`src/rtl/id_pkg.sv`:
```
`default_nettype none
//============================================================================
// id_pkg : shared opcodes, default widths, buffer states and the decoded-field
//          layout for the id_decode_pipe instruction-decode stage.
// Rev 1.0
//============================================================================
package id_pkg;

  localparam int DEF_INSTR_W = 16;
  localparam int DEF_OPC_W   = 4;
  localparam int DEF_NUM_OPS = 13;
  localparam int DEF_PARAM_W = (DEF_INSTR_W - DEF_OPC_W) / 2;

  localparam logic [3:0] OP_NOP = 4'd0;
  localparam logic [3:0] OP_1   = 4'd1;
  localparam logic [3:0] OP_2   = 4'd2;
  localparam logic [3:0] OP_3   = 4'd3;
  localparam logic [3:0] OP_4   = 4'd4;
  localparam logic [3:0] OP_5   = 4'd5;
  localparam logic [3:0] OP_6   = 4'd6;
  localparam logic [3:0] OP_7   = 4'd7;
  localparam logic [3:0] OP_8   = 4'd8;
  localparam logic [3:0] OP_9   = 4'd9;
  localparam logic [3:0] OP_10  = 4'd10;
  localparam logic [3:0] OP_11  = 4'd11;
  localparam logic [3:0] OP_12  = 4'd12;

  typedef enum logic [1:0] {
    EMPTY = 2'd0,
    ONE   = 2'd1,
    FULL  = 2'd2
  } buf_state_e;

  // Field order here is the layout every decode-stage payload follows.
  typedef struct packed {
    logic [DEF_OPC_W-1:0]   opcode;
    logic [DEF_PARAM_W-1:0] parameter1;
    logic [DEF_PARAM_W-1:0] parameter2;
    logic [DEF_NUM_OPS-1:0] onehot;
    logic                   illegal;
  } id_fields_t;

endpackage
`default_nettype wire

```
`src/rtl/id_skid_buf.sv`:
```
`default_nettype none
//============================================================================
// id_skid_buf : generic two-entry valid/ready skid buffer with registered
//               in_ready and synchronous flush.
// Rev 1.0
//============================================================================
module id_skid_buf
  import id_pkg::*;
#(
  parameter int DATA_W = 8
) (
  input  logic              clk_i,
  input  logic              rst_ni,
  input  logic              flush_i,
  input  logic              in_valid_i,
  output logic              in_ready_o,
  input  logic [DATA_W-1:0] in_data_i,
  output logic              out_valid_o,
  input  logic              out_ready_i,
  output logic [DATA_W-1:0] out_data_o
);

  buf_state_e        state_q, state_d;
  logic [DATA_W-1:0] out_q, out_d;
  logic [DATA_W-1:0] skid_q, skid_d;
  logic              in_ready_q, in_ready_d;
  logic              push, pop;

  assign push        = in_valid_i & in_ready_q;
  assign out_valid_o = (state_q != EMPTY);
  assign pop         = out_valid_o & out_ready_i;
  assign in_ready_o  = in_ready_q;
  assign out_data_o  = out_q;

  always_comb begin
    state_d = state_q;
    out_d   = out_q;
    skid_d  = skid_q;
    if (flush_i) begin
      state_d = EMPTY;
    end else begin
      case (state_q)
        EMPTY: begin
          if (push) begin
            state_d = ONE;
            out_d   = in_data_i;
          end
        end
        ONE: begin
          if (push && !pop) begin
            state_d = FULL;
            skid_d  = in_data_i;
          end else if (pop && !push) begin
            state_d = EMPTY;
          end else if (push && pop) begin
            out_d = in_data_i;
          end
        end
        FULL: begin
          if (pop) begin
            state_d = ONE;
            out_d   = skid_q;
          end
        end
        default: state_d = EMPTY;
      endcase
    end
    // Ready is registered from the next state so it never depends on out_ready_i.
    in_ready_d = (state_d != FULL);
  end

  always_ff @(posedge clk_i or negedge rst_ni) begin
    if (!rst_ni) begin
      state_q    <= EMPTY;
      out_q      <= '0;
      skid_q     <= '0;
      in_ready_q <= 1'b1;
    end else begin
      state_q    <= state_d;
      out_q      <= out_d;
      skid_q     <= skid_d;
      in_ready_q <= in_ready_d;
    end
  end

endmodule
`default_nettype wire

```
`src/rtl/id_decode_pipe.sv`:
```
`default_nettype none
//============================================================================
// id_decode_pipe : elastic decode stage; splits instruction fields, flags
//                  illegal opcodes and emits a one-hot opcode vector.
// ID_ILLEGAL_TRAP_EN: pass illegal opcodes through and keep a sticky trap;
//                     otherwise illegal words are rewritten as NOP.
// Rev 1.0
//============================================================================
module id_decode_pipe
  import id_pkg::*;
#(
  parameter int INSTR_W = DEF_INSTR_W,
  parameter int OPC_W   = DEF_OPC_W,
  parameter int NUM_OPS = DEF_NUM_OPS
) (
  input  logic                           ID_clock,
  input  logic                           ID_reset_n,
  input  logic                           ID_flush,
  input  logic                           ID_in_valid,
  output logic                           ID_in_ready,
  input  logic [INSTR_W-1:0]             ID_instruction,
  output logic                           ID_out_valid,
  input  logic                           ID_out_ready,
  output logic [OPC_W-1:0]               ID_opcode,
  output logic [(INSTR_W-OPC_W)/2-1:0]   ID_parameter1,
  output logic [(INSTR_W-OPC_W)/2-1:0]   ID_parameter2,
  output logic [NUM_OPS-1:0]             ID_op_onehot,
  output logic                           ID_illegal,
  output logic                           ID_trap,
  input  logic                           ID_trap_clr
);

  localparam int PARAM_W = (INSTR_W - OPC_W) / 2;

  // Same layout as id_fields_t, sized by this instance's parameters.
  typedef struct packed {
    logic [OPC_W-1:0]   opcode;
    logic [PARAM_W-1:0] parameter1;
    logic [PARAM_W-1:0] parameter2;
    logic [NUM_OPS-1:0] onehot;
    logic               illegal;
  } dec_t;

  logic [OPC_W-1:0]   raw_opc;
  logic [PARAM_W-1:0] raw_p1;
  logic [PARAM_W-1:0] raw_p2;
  logic               legal;
  dec_t               dec;
  dec_t               out;

  assign raw_opc = ID_instruction[INSTR_W-1 -: OPC_W];
  assign raw_p1  = ID_instruction[INSTR_W-OPC_W-1 -: PARAM_W];
  assign raw_p2  = ID_instruction[PARAM_W-1:0];
  assign legal   = 32'(raw_opc) < 32'(NUM_OPS);

  always_comb begin
    dec            = '0;
    dec.opcode     = raw_opc;
    dec.parameter1 = raw_p1;
    dec.parameter2 = raw_p2;
    for (int i = 0; i < NUM_OPS; i++) begin
      dec.onehot[i] = legal && (32'(raw_opc) == 32'(i));
    end
`ifdef ID_ILLEGAL_TRAP_EN
    dec.illegal = !legal;
`else
    if (!legal) begin
      dec.opcode     = OPC_W'(OP_NOP);
      dec.parameter1 = '0;
      dec.parameter2 = '0;
      dec.onehot[0]  = 1'b1;
    end
`endif
  end

  id_skid_buf #(
    .DATA_W ($bits(dec_t))
  ) u_skid (
    .clk_i       (ID_clock),
    .rst_ni      (ID_reset_n),
    .flush_i     (ID_flush),
    .in_valid_i  (ID_in_valid),
    .in_ready_o  (ID_in_ready),
    .in_data_i   (dec),
    .out_valid_o (ID_out_valid),
    .out_ready_i (ID_out_ready),
    .out_data_o  (out)
  );

  assign ID_opcode     = out.opcode;
  assign ID_parameter1 = out.parameter1;
  assign ID_parameter2 = out.parameter2;
  assign ID_op_onehot  = out.onehot;
  assign ID_illegal    = ID_out_valid & out.illegal;

`ifdef ID_ILLEGAL_TRAP_EN
  logic push;
  logic trap_q, trap_d;

  // A push discarded by flush never reaches execute, so it cannot trap.
  assign push = ID_in_valid & ID_in_ready & ~ID_flush;

  always_comb begin
    trap_d = trap_q;
    if (ID_trap_clr) trap_d = 1'b0;
    if (push && dec.illegal) trap_d = 1'b1;
  end

  always_ff @(posedge ID_clock or negedge ID_reset_n) begin
    if (!ID_reset_n) trap_q <= 1'b0;
    else             trap_q <= trap_d;
  end

  assign ID_trap = trap_q;
`else
  logic unused_trap_clr;
  assign unused_trap_clr = ID_trap_clr;
  assign ID_trap         = 1'b0;
`endif

endmodule
`default_nettype wire

```
`config.mk`:
```
export PLATFORM = asap7
export DESIGN_NAME = id_decode_pipe
export DESIGN_NICKNAME = d
export VERILOG_FILES = /design/src/rtl/id_pkg.sv /design/src/rtl/id_skid_buf.sv /design/src/rtl/id_decode_pipe.sv
export SDC_FILE = /design/constraint.sdc
export NUM_CORES = 1
export LEC_CHECK = 0
export BUFFER_PORTS_ARGS = -buffer_cell BUFx4_ASAP7_75t_R
export CAP_MARGIN = 20
export CORE_MARGIN = 0.5
export CORE_UTILIZATION = 25
export CORNER = TC
export CTS_CLUSTER_SIZE = 25
export DETAILED_ROUTE_END_ITERATION = 10
export PLACE_DENSITY_LB_ADDON = 0.12
export SKIP_LAST_GASP = 1
export SYNTH_ARGS = -nofsm -noshare
export SYNTH_HDL_FRONTEND = slang
export SYNTH_SLANG_ARGS = --single-unit
```
`constraint.sdc`:
```
# times in ps, capacitances in fF
create_clock -name ID_clock -period 280 [get_ports ID_clock]
set_input_delay 14 -clock ID_clock [delete_from_list [all_inputs] [get_ports ID_clock]]
set_output_delay 14 -clock ID_clock [all_outputs]
set_load 0.5 [all_outputs]
```
==> results of run 1 <==
## metal layers
layer,track usage,vias up
M1,-,1300
M2,0.135,1959
M3,0.115,134
M4,0.0149,44
M5,0.0273,0
M6,0,0
M7,0,-
## through the flow
| stage | power [mW] | setup WS, ps |
|---|---|---|
| 2_1_floorplan | 0.515 | 26.9 |
| 3_3_place_gp | 0.586 | 11.6 |
| 3_5_place_dp | 0.587 | 9.60 |
| 4_1_cts | 0.806 | 6.50 |
| 5_1_grt | 0.830 | 3.61 |
| 6_report | 0.799 | 15.7 |
## state kept, by name, indices dropped and copies added (netlist names)
signal	count
u_skid.out_data_o	29
u_skid.skid_q	29
u_skid.in_ready_o	1
u_skid.state_q	2
## critical path: stages, from the launching register on
cell,delay [ps]
DFFASRHQNx1,72
INVx2,15
OR4x1,40
OR2x2,43
BUFx6f,35
NAND2x1,15
OA21x2,22
## cell type report
cell class	count	share of cell area
Multi-Input combinational cell	196	0.314
Inverter	53	0.0392
Tap cell	100	0.0484
Clock inverter	2	0.00242
Clock buffer	14	0.0290
Tie cell	63	0.0458
Timing Repair Buffer	86	0.137
Sequential cell	61	0.384
## path summary, 6_finish.rpt
check	slack, ps	cells past startpoint	endpoint
max reg2reg	16	6	u_skid.skid_q[8]
min	4	4	u_skid.state_q[1]
max	16	6	u_skid.skid_q[8]
min in group asynchronous	14	5	u_skid.in_ready_o
max in group asynchronous	166	5	u_skid.skid_q[28]
min reg2reg	56	1	u_skid.skid_q[13]
## synthesized netlist by cell type
| cell type | number | share of area |
|---|---|---|
| DFFASRHQNx1 | 61 | 0.49 |
| INVx1 | 51 | 0.048 |
| OA21x2 | 44 | 0.096 |
| NAND2x1 | 34 | 0.063 |
| AND3x1 | 22 | 0.041 |
| AO21x1 | 16 | 0.030 |
| NOR2x1 | 15 | 0.028 |
| OA211x2 | 15 | 0.037 |
| AOI21x1 | 14 | 0.035 |
| OR3x1 | 14 | 0.026 |
| BUFx2 | 12 | 0.019 |
| BUFx3 | 9 | 0.017 |
| AND4x1 | 6 | 0.013 |
| AND2x2 | 4 | 0.0075 |
| BUFx6f | 4 | 0.012 |
| OR2x2 | 3 | 0.0056 |
| OR4x1 | 3 | 0.0065 |
| BUFx4f | 2 | 0.0050 |
| OAI21x1 | 2 | 0.0050 |
| AND3x2 | 1 | 0.0022 |
| AO21x2 | 1 | 0.0022 |
| INVx2 | 1 | 0.0012 |
| INVx3 | 1 | 0.0016 |
| TIEHIx1 | 1 | 0.00093 |
| TIELOx1 | 1 | 0.00093 |
| XNOR2x2 | 1 | 0.0034 |
## timing repair
item	in CTS	in global routing
setup endpoints to repair	0	10
hold buffers	22	0
hold endpoints to repair	65	0
setup buffers	0	1
## power by group through the flow
| stage | clock [mW] | combinational, mW | sequential (mW) |
|---|---|---|---|
| floorplan | 0 | 0.150 | 0.365 |
| global placement | 0 | 0.217 | 0.369 |
| detailed placement | 0 | 0.217 | 0.370 |
| CTS | 0.219 | 0.224 | 0.364 |
| global route | 0.227 | 0.236 | 0.367 |
| finish | 0.213 | 0.223 | 0.363 |
## cell families after synthesis
logic type / count (synthesis)
xor+xnor: 1
other cells: 2
simple gates: 102
flops: 61
buf+inv: 80
compound gates: 92
==> results_dict.tcl, run 1 <==
set metrics [dict create \
    cts_tree "built" \
    cts_buffer_depth 2 \
    synth_xor_area_frac 0.00342 \
    post_cts_resized 0 \
    relSlewSlack 0.317 \
    layout_common_cells "61 x DFFASRHQNx1, 61 x TIEHIx1, 60 x BUFx4" \
    finalHoldViolations 0 \
    path_max_fanout 17 \
    fin_crit_sh 0.944 \
    drt-m2-wl_um 446 \
    drc 0 \
    slew_violations 0 \
    wl_um 1020 \
    antenna-diode-count 0 \
    syn2layout_area_growth_pct 28.5 \
    fin_skew_ps 3.63 \
    post-route-min-period_ps 264 \
    rsz0062_at_grt "no" \
    worstHoldPathType "in2reg" \
    synth_fa_ha_area_frac 0 \
    n_fill_cell 939 \
    leakage_nw 42.7 \
    clkTransAtPathRegs_ps 19 \
    required_ps 324 \
    max_freq_ghz 3.78 \
    drtIter0Drc 37 \
    dp_hpwl_um 634 \
    antenna_left 0 \
    cp-start-kind "flip-flop" \
    synth_comb_area_leader "compound AO/OA/AOI/OAI gates" \
    io_pins 55 \
    cp.arrival_ps 309 \
    grt-ovfl-total 0 \
    grt_max_degree 48 \
    final_core_util 0.328 \
    top_layer "M5" \
    p_comb_frac 0.279 \
    p_seq_frac 0.455 \
    switching_power_mw 0.224 \
    core_um2 184 \
    insertion_delay_ps 62 \
    fin_area_um2 60.2 \
    ys_seq_elements 61 \
    grt_pass1_vias 3075 \
    swShare 0.281 \
    drive_above_1_share 0.366 \
    dr.pass1.iters 2 \
    routabilityCongestion 0.523 \
    worstHoldStart "ID_out_ready" \
    ys_seq_area_frac 0.493 \
    pwr_density_cell_nw_per_um2 13300 \
    track_usage 0.0595 \
    power_frac_clock 0.267 \
    vias 3437 \
    die_x_um 14.7 \
    m4RoutedLength_um 56 \
    place_area_um2 56.5 \
    ff_latch_area_um2 23.1 \
    start_util 0.255 \
    synthSimpleGateAreaFrac 0.193 \
    yosysWarnings 1 \
    whs_ps 4.38 \
    wl_per_cell_um 1.78 \
    die-area_um2 216 \
    cts-root-buf "BUFx4" \
    synth_compound_area_frac 0.205 \
    die_y_um 14.7 \
    numCtsBuffers 9 \
    vias_per_cell 5.98 \
    dp_cells 535 \
    p_int_mw 0.574 \
    dr_wl_m3_um 481 \
    portBuffers 51 \
    grt_pass1_wl_um 1550 \
    crit_path_end_kind "flip-flop" \
    clock_sinks 61 \
    syn_area_um2 46.9 \
    syn_inst 338 \
    cap_violations 0 \
    cp-startpoint "u_skid.state_q[1]" \
    htree_num_levels 3 \
    r2r-start "u_skid.state_q[1]" \
    finalSetupViolCount 0 \
    synth_cell_types 26 \
    finalNonFillerCells 575 \
    worst_pin_slew_ps 219 \
    outcome "finished clean" \
    multi_input_area_um2 18.9 \
    path_class "reg2reg" \
    final_nets 492 \
    ir_drop_v 0.00235 \
    syn_avg_cell_area_um2 0.139 \
    rows 50 \
    fin_tns_setup_ps 0 \
]
No activity file was read; power rests on OpenSTA's default activity.
==> run 2, diff against run 1 <==
--- a/config.mk
+++ b/config.mk
@@ -13,6 +13,7 @@
 export CTS_CLUSTER_SIZE = 25
 export DETAILED_ROUTE_END_ITERATION = 10
 export PLACE_DENSITY_LB_ADDON = 0.12
+export SETUP_SLACK_MARGIN = 40.0
 export SKIP_LAST_GASP = 1
 export SYNTH_ARGS = -nofsm -noshare
 export SYNTH_HDL_FRONTEND = slang
==> run 2 against run 1 <==
Effect of this change: non-clock buffer count increased by 14; count of clock-buffer cells in the layout unchanged; power increased by 3.7%; critical path depth decreased by 1; global-route usage increased by 0.29 points; maximum frequency increased by 4.6%; worst setup slack improved by 12 ps; sequential cell count unchanged; routed wire length increased by 2.9%.
==> results_dict.tcl, run 2 (synthesized netlist as in run 1, its figures left out) <==
set metrics [dict create \
    drtIter0Drc 67 \
    power_frac_clock 0.273 \
    clkTransAtPathRegs_ps 20 \
    htree_num_levels 3 \
    switching_power_mw 0.230 \
    grt-ovfl-total 0 \
    swShare 0.278 \
    path_class "reg2reg" \
    antenna-diode-count 0 \
    portBuffers 51 \
    required_ps 325 \
    gr-usage-m3 0.117 \
    die_y_um 14.7 \
    ff_latch_area_um2 23.1 \
    r2r-start "u_skid.state_q[0]" \
    start_util 0.255 \
    crit_chain "OR4x1 > OR2x6 > BUFx12f > NAND2x1 > OA21x2" \
    slew_violations 0 \
    die_x_um 14.7 \
    holdPathStages 4 \
    core_um2 184 \
    p_comb_frac 0.282 \
    finalHoldViolations 0 \
    io_pins 55 \
    rsz0062_at_grt "yes" \
    vias 3406 \
    fin_crit_sh 0.902 \
    grtUsagem4 0.0201 \
    cp-start-kind "flip-flop" \
    critPathSlowestCell "DFFASRHQNx1" \
    die-area_um2 216 \
    fin_area_um2 63.4 \
    routabilityCongestion 0.531 \
    drc 0 \
    ff2ff_path_depth 5 \
    n_fill_cell 954 \
    syn2layout_area_growth_pct 35.3 \
    crit_path_end_kind "flip-flop" \
    dp_cells 538 \
    clock_sinks 61 \
    fin_skew_ps 3.52 \
    numCtsBuffers 9 \
    pwr_density_cell_nw_per_um2 13100 \
    relSlewSlack 0.380 \
    grt_pass1_vias 3215 \
    slowest_delay_ps 76 \
    grt_max_degree 44 \
    max_freq_ghz 3.96 \
    finalSetupViolCount 0 \
    rows 50 \
    cts_buffer_depth 2 \
    use_m2 0.146 \
    drive_above_1_share 0.406 \
    layout_common_cells "61 x BUFx4, 61 x DFFASRHQNx1, 61 x TIEHIx1" \
    p_int_mw 0.598 \
    r2r_slack_ps 27 \
    multi_input_area_um2 19.7 \
    post-route-min-period_ps 253 \
    final_nets 506 \
    p_seq_frac 0.445 \
    vias_per_cell 5.79 \
    cp.arrival_ps 298 \
    final_core_util 0.345 \
    dp_hpwl_um 648 \
    worstHoldStart "ID_flush" \
    whs_endpoint "u_skid.state_q[0]" \
    ir_drop_v 0.00266 \
    antenna_left 0 \
    place_area_um2 56.8 \
    cap_violations 0 \
    path_max_fanout 8 \
    insertion_delay_ps 63 \
    reg2reg_to "u_skid.skid_q[7]" \
    whs_ps 4.20 \
    worst_pin_slew_ps 198 \
    cts_tree "built" \
    cts-root-buf "BUFx4" \
    outcome "finished clean" \
    grt.busiest_layer "M2" \
    wl_um 1050 \
    track_usage 0.0623 \
    grt_pass1_wl_um 1640 \
    worstHoldPathType "in2reg" \
    leakage_nw 49.9 \
    dr.pass1.iters 3 \
    fin_tns_setup_ps 0 \
    finalNonFillerCells 588 \
    wl_per_cell_um 1.79 \
]
## run 2: changes by cell type in the layout (fill, tap and decap cells not counted), moves of 2 or more
cell / before / now
INVx3: 3 / 0
BUFx6f: 5 / 7
NAND2x1: 34 / 23
BUFx12f: 0 / 5
NAND2x2: 0 / 11
BUFx10: 2 / 4
BUFx3: 8 / 11
OR2x6: 0 / 2
## run 2: metal layers
metal | up-vias | wire length [um]
M7 | - | 0
M5 | 0 | 37
M1 | 1326 | -
M2 | 1928 | 456
M6 | 0 | 0
M4 | 41 | 48
M3 | 111 | 507
## run 2: final cells by class
cell class | count | area share
Clock buffer | 14 | 0.0301
Clock inverter | 1 | 0.00138
Inverter | 53 | 0.0377
Multi-Input combinational cell | 196 | 0.311
Sequential cell | 61 | 0.365
Tap cell | 100 | 0.0460
Tie cell | 63 | 0.0434
Timing Repair Buffer | 100 | 0.166
## run 2: power by group through the flow
stage          combinational [mW]  sequential, mW  clock, mW
2_1_floorplan               0.151           0.365          0
3_3_place_gp                0.217           0.369          0
3_5_place_dp                0.217           0.370          0
4_1_cts                     0.228           0.364      0.233
5_1_grt                     0.248           0.372      0.243
6_report                    0.234           0.368      0.226
## run 2: worst max path at each step
| stage | endpoint | slack (ps) | from | depth (start not counted) |
|---|---|---|---|---|
| 6_report | u_skid.skid_q[7] | 27 | u_skid.state_q[0] | 5 |
| 5_1_grt | u_skid.out_data_o[8] | 19 | u_skid.state_q[1] | 7 |
| 4_1_cts | u_skid.out_data_o[3] | 28 | u_skid.state_q[1] | 7 |
| 3_5_place_dp | u_skid.out_data_o[23] | 13 | u_skid.state_q[1] | 6 |
| 3_3_place_gp | u_skid.out_data_o[22] | 14 | u_skid.state_q[1] | 6 |
| 2_1_floorplan | u_skid.skid_q[13] | 32 | u_skid.state_q[1] | 6 |
## run 2: metrics by stage
step | setup slack, ps | power [mW]
finish | 27.3 | 0.828
global route | 18.5 | 0.863
CTS | 28.0 | 0.824
detailed placement | 12.8 | 0.587
global placement | 14.0 | 0.586
floorplan | 31.5 | 0.516
## run 2: timing repair
| action | CTS | global route |
|---|---|---|
| setup endpoints to repair | 58 | 57 |
| resized for setup | 12 | 25 |
| gates cloned | 2 | 3 |
| setup buffers | 6 | 1 |
| pin swaps | 0 | 2 |
| hold endpoints to repair | 61 | 1 |
| hold buffers | 22 | 1 |
## run 2: worst max-delay path: cells and delay by family (launching register included)
family	cells	cell delay [ps]
AND/OR/NAND/NOR	3	108
flip-flops	1	76
buffers and inverters	1	25
AO/OA/AOI/OAI	1	23
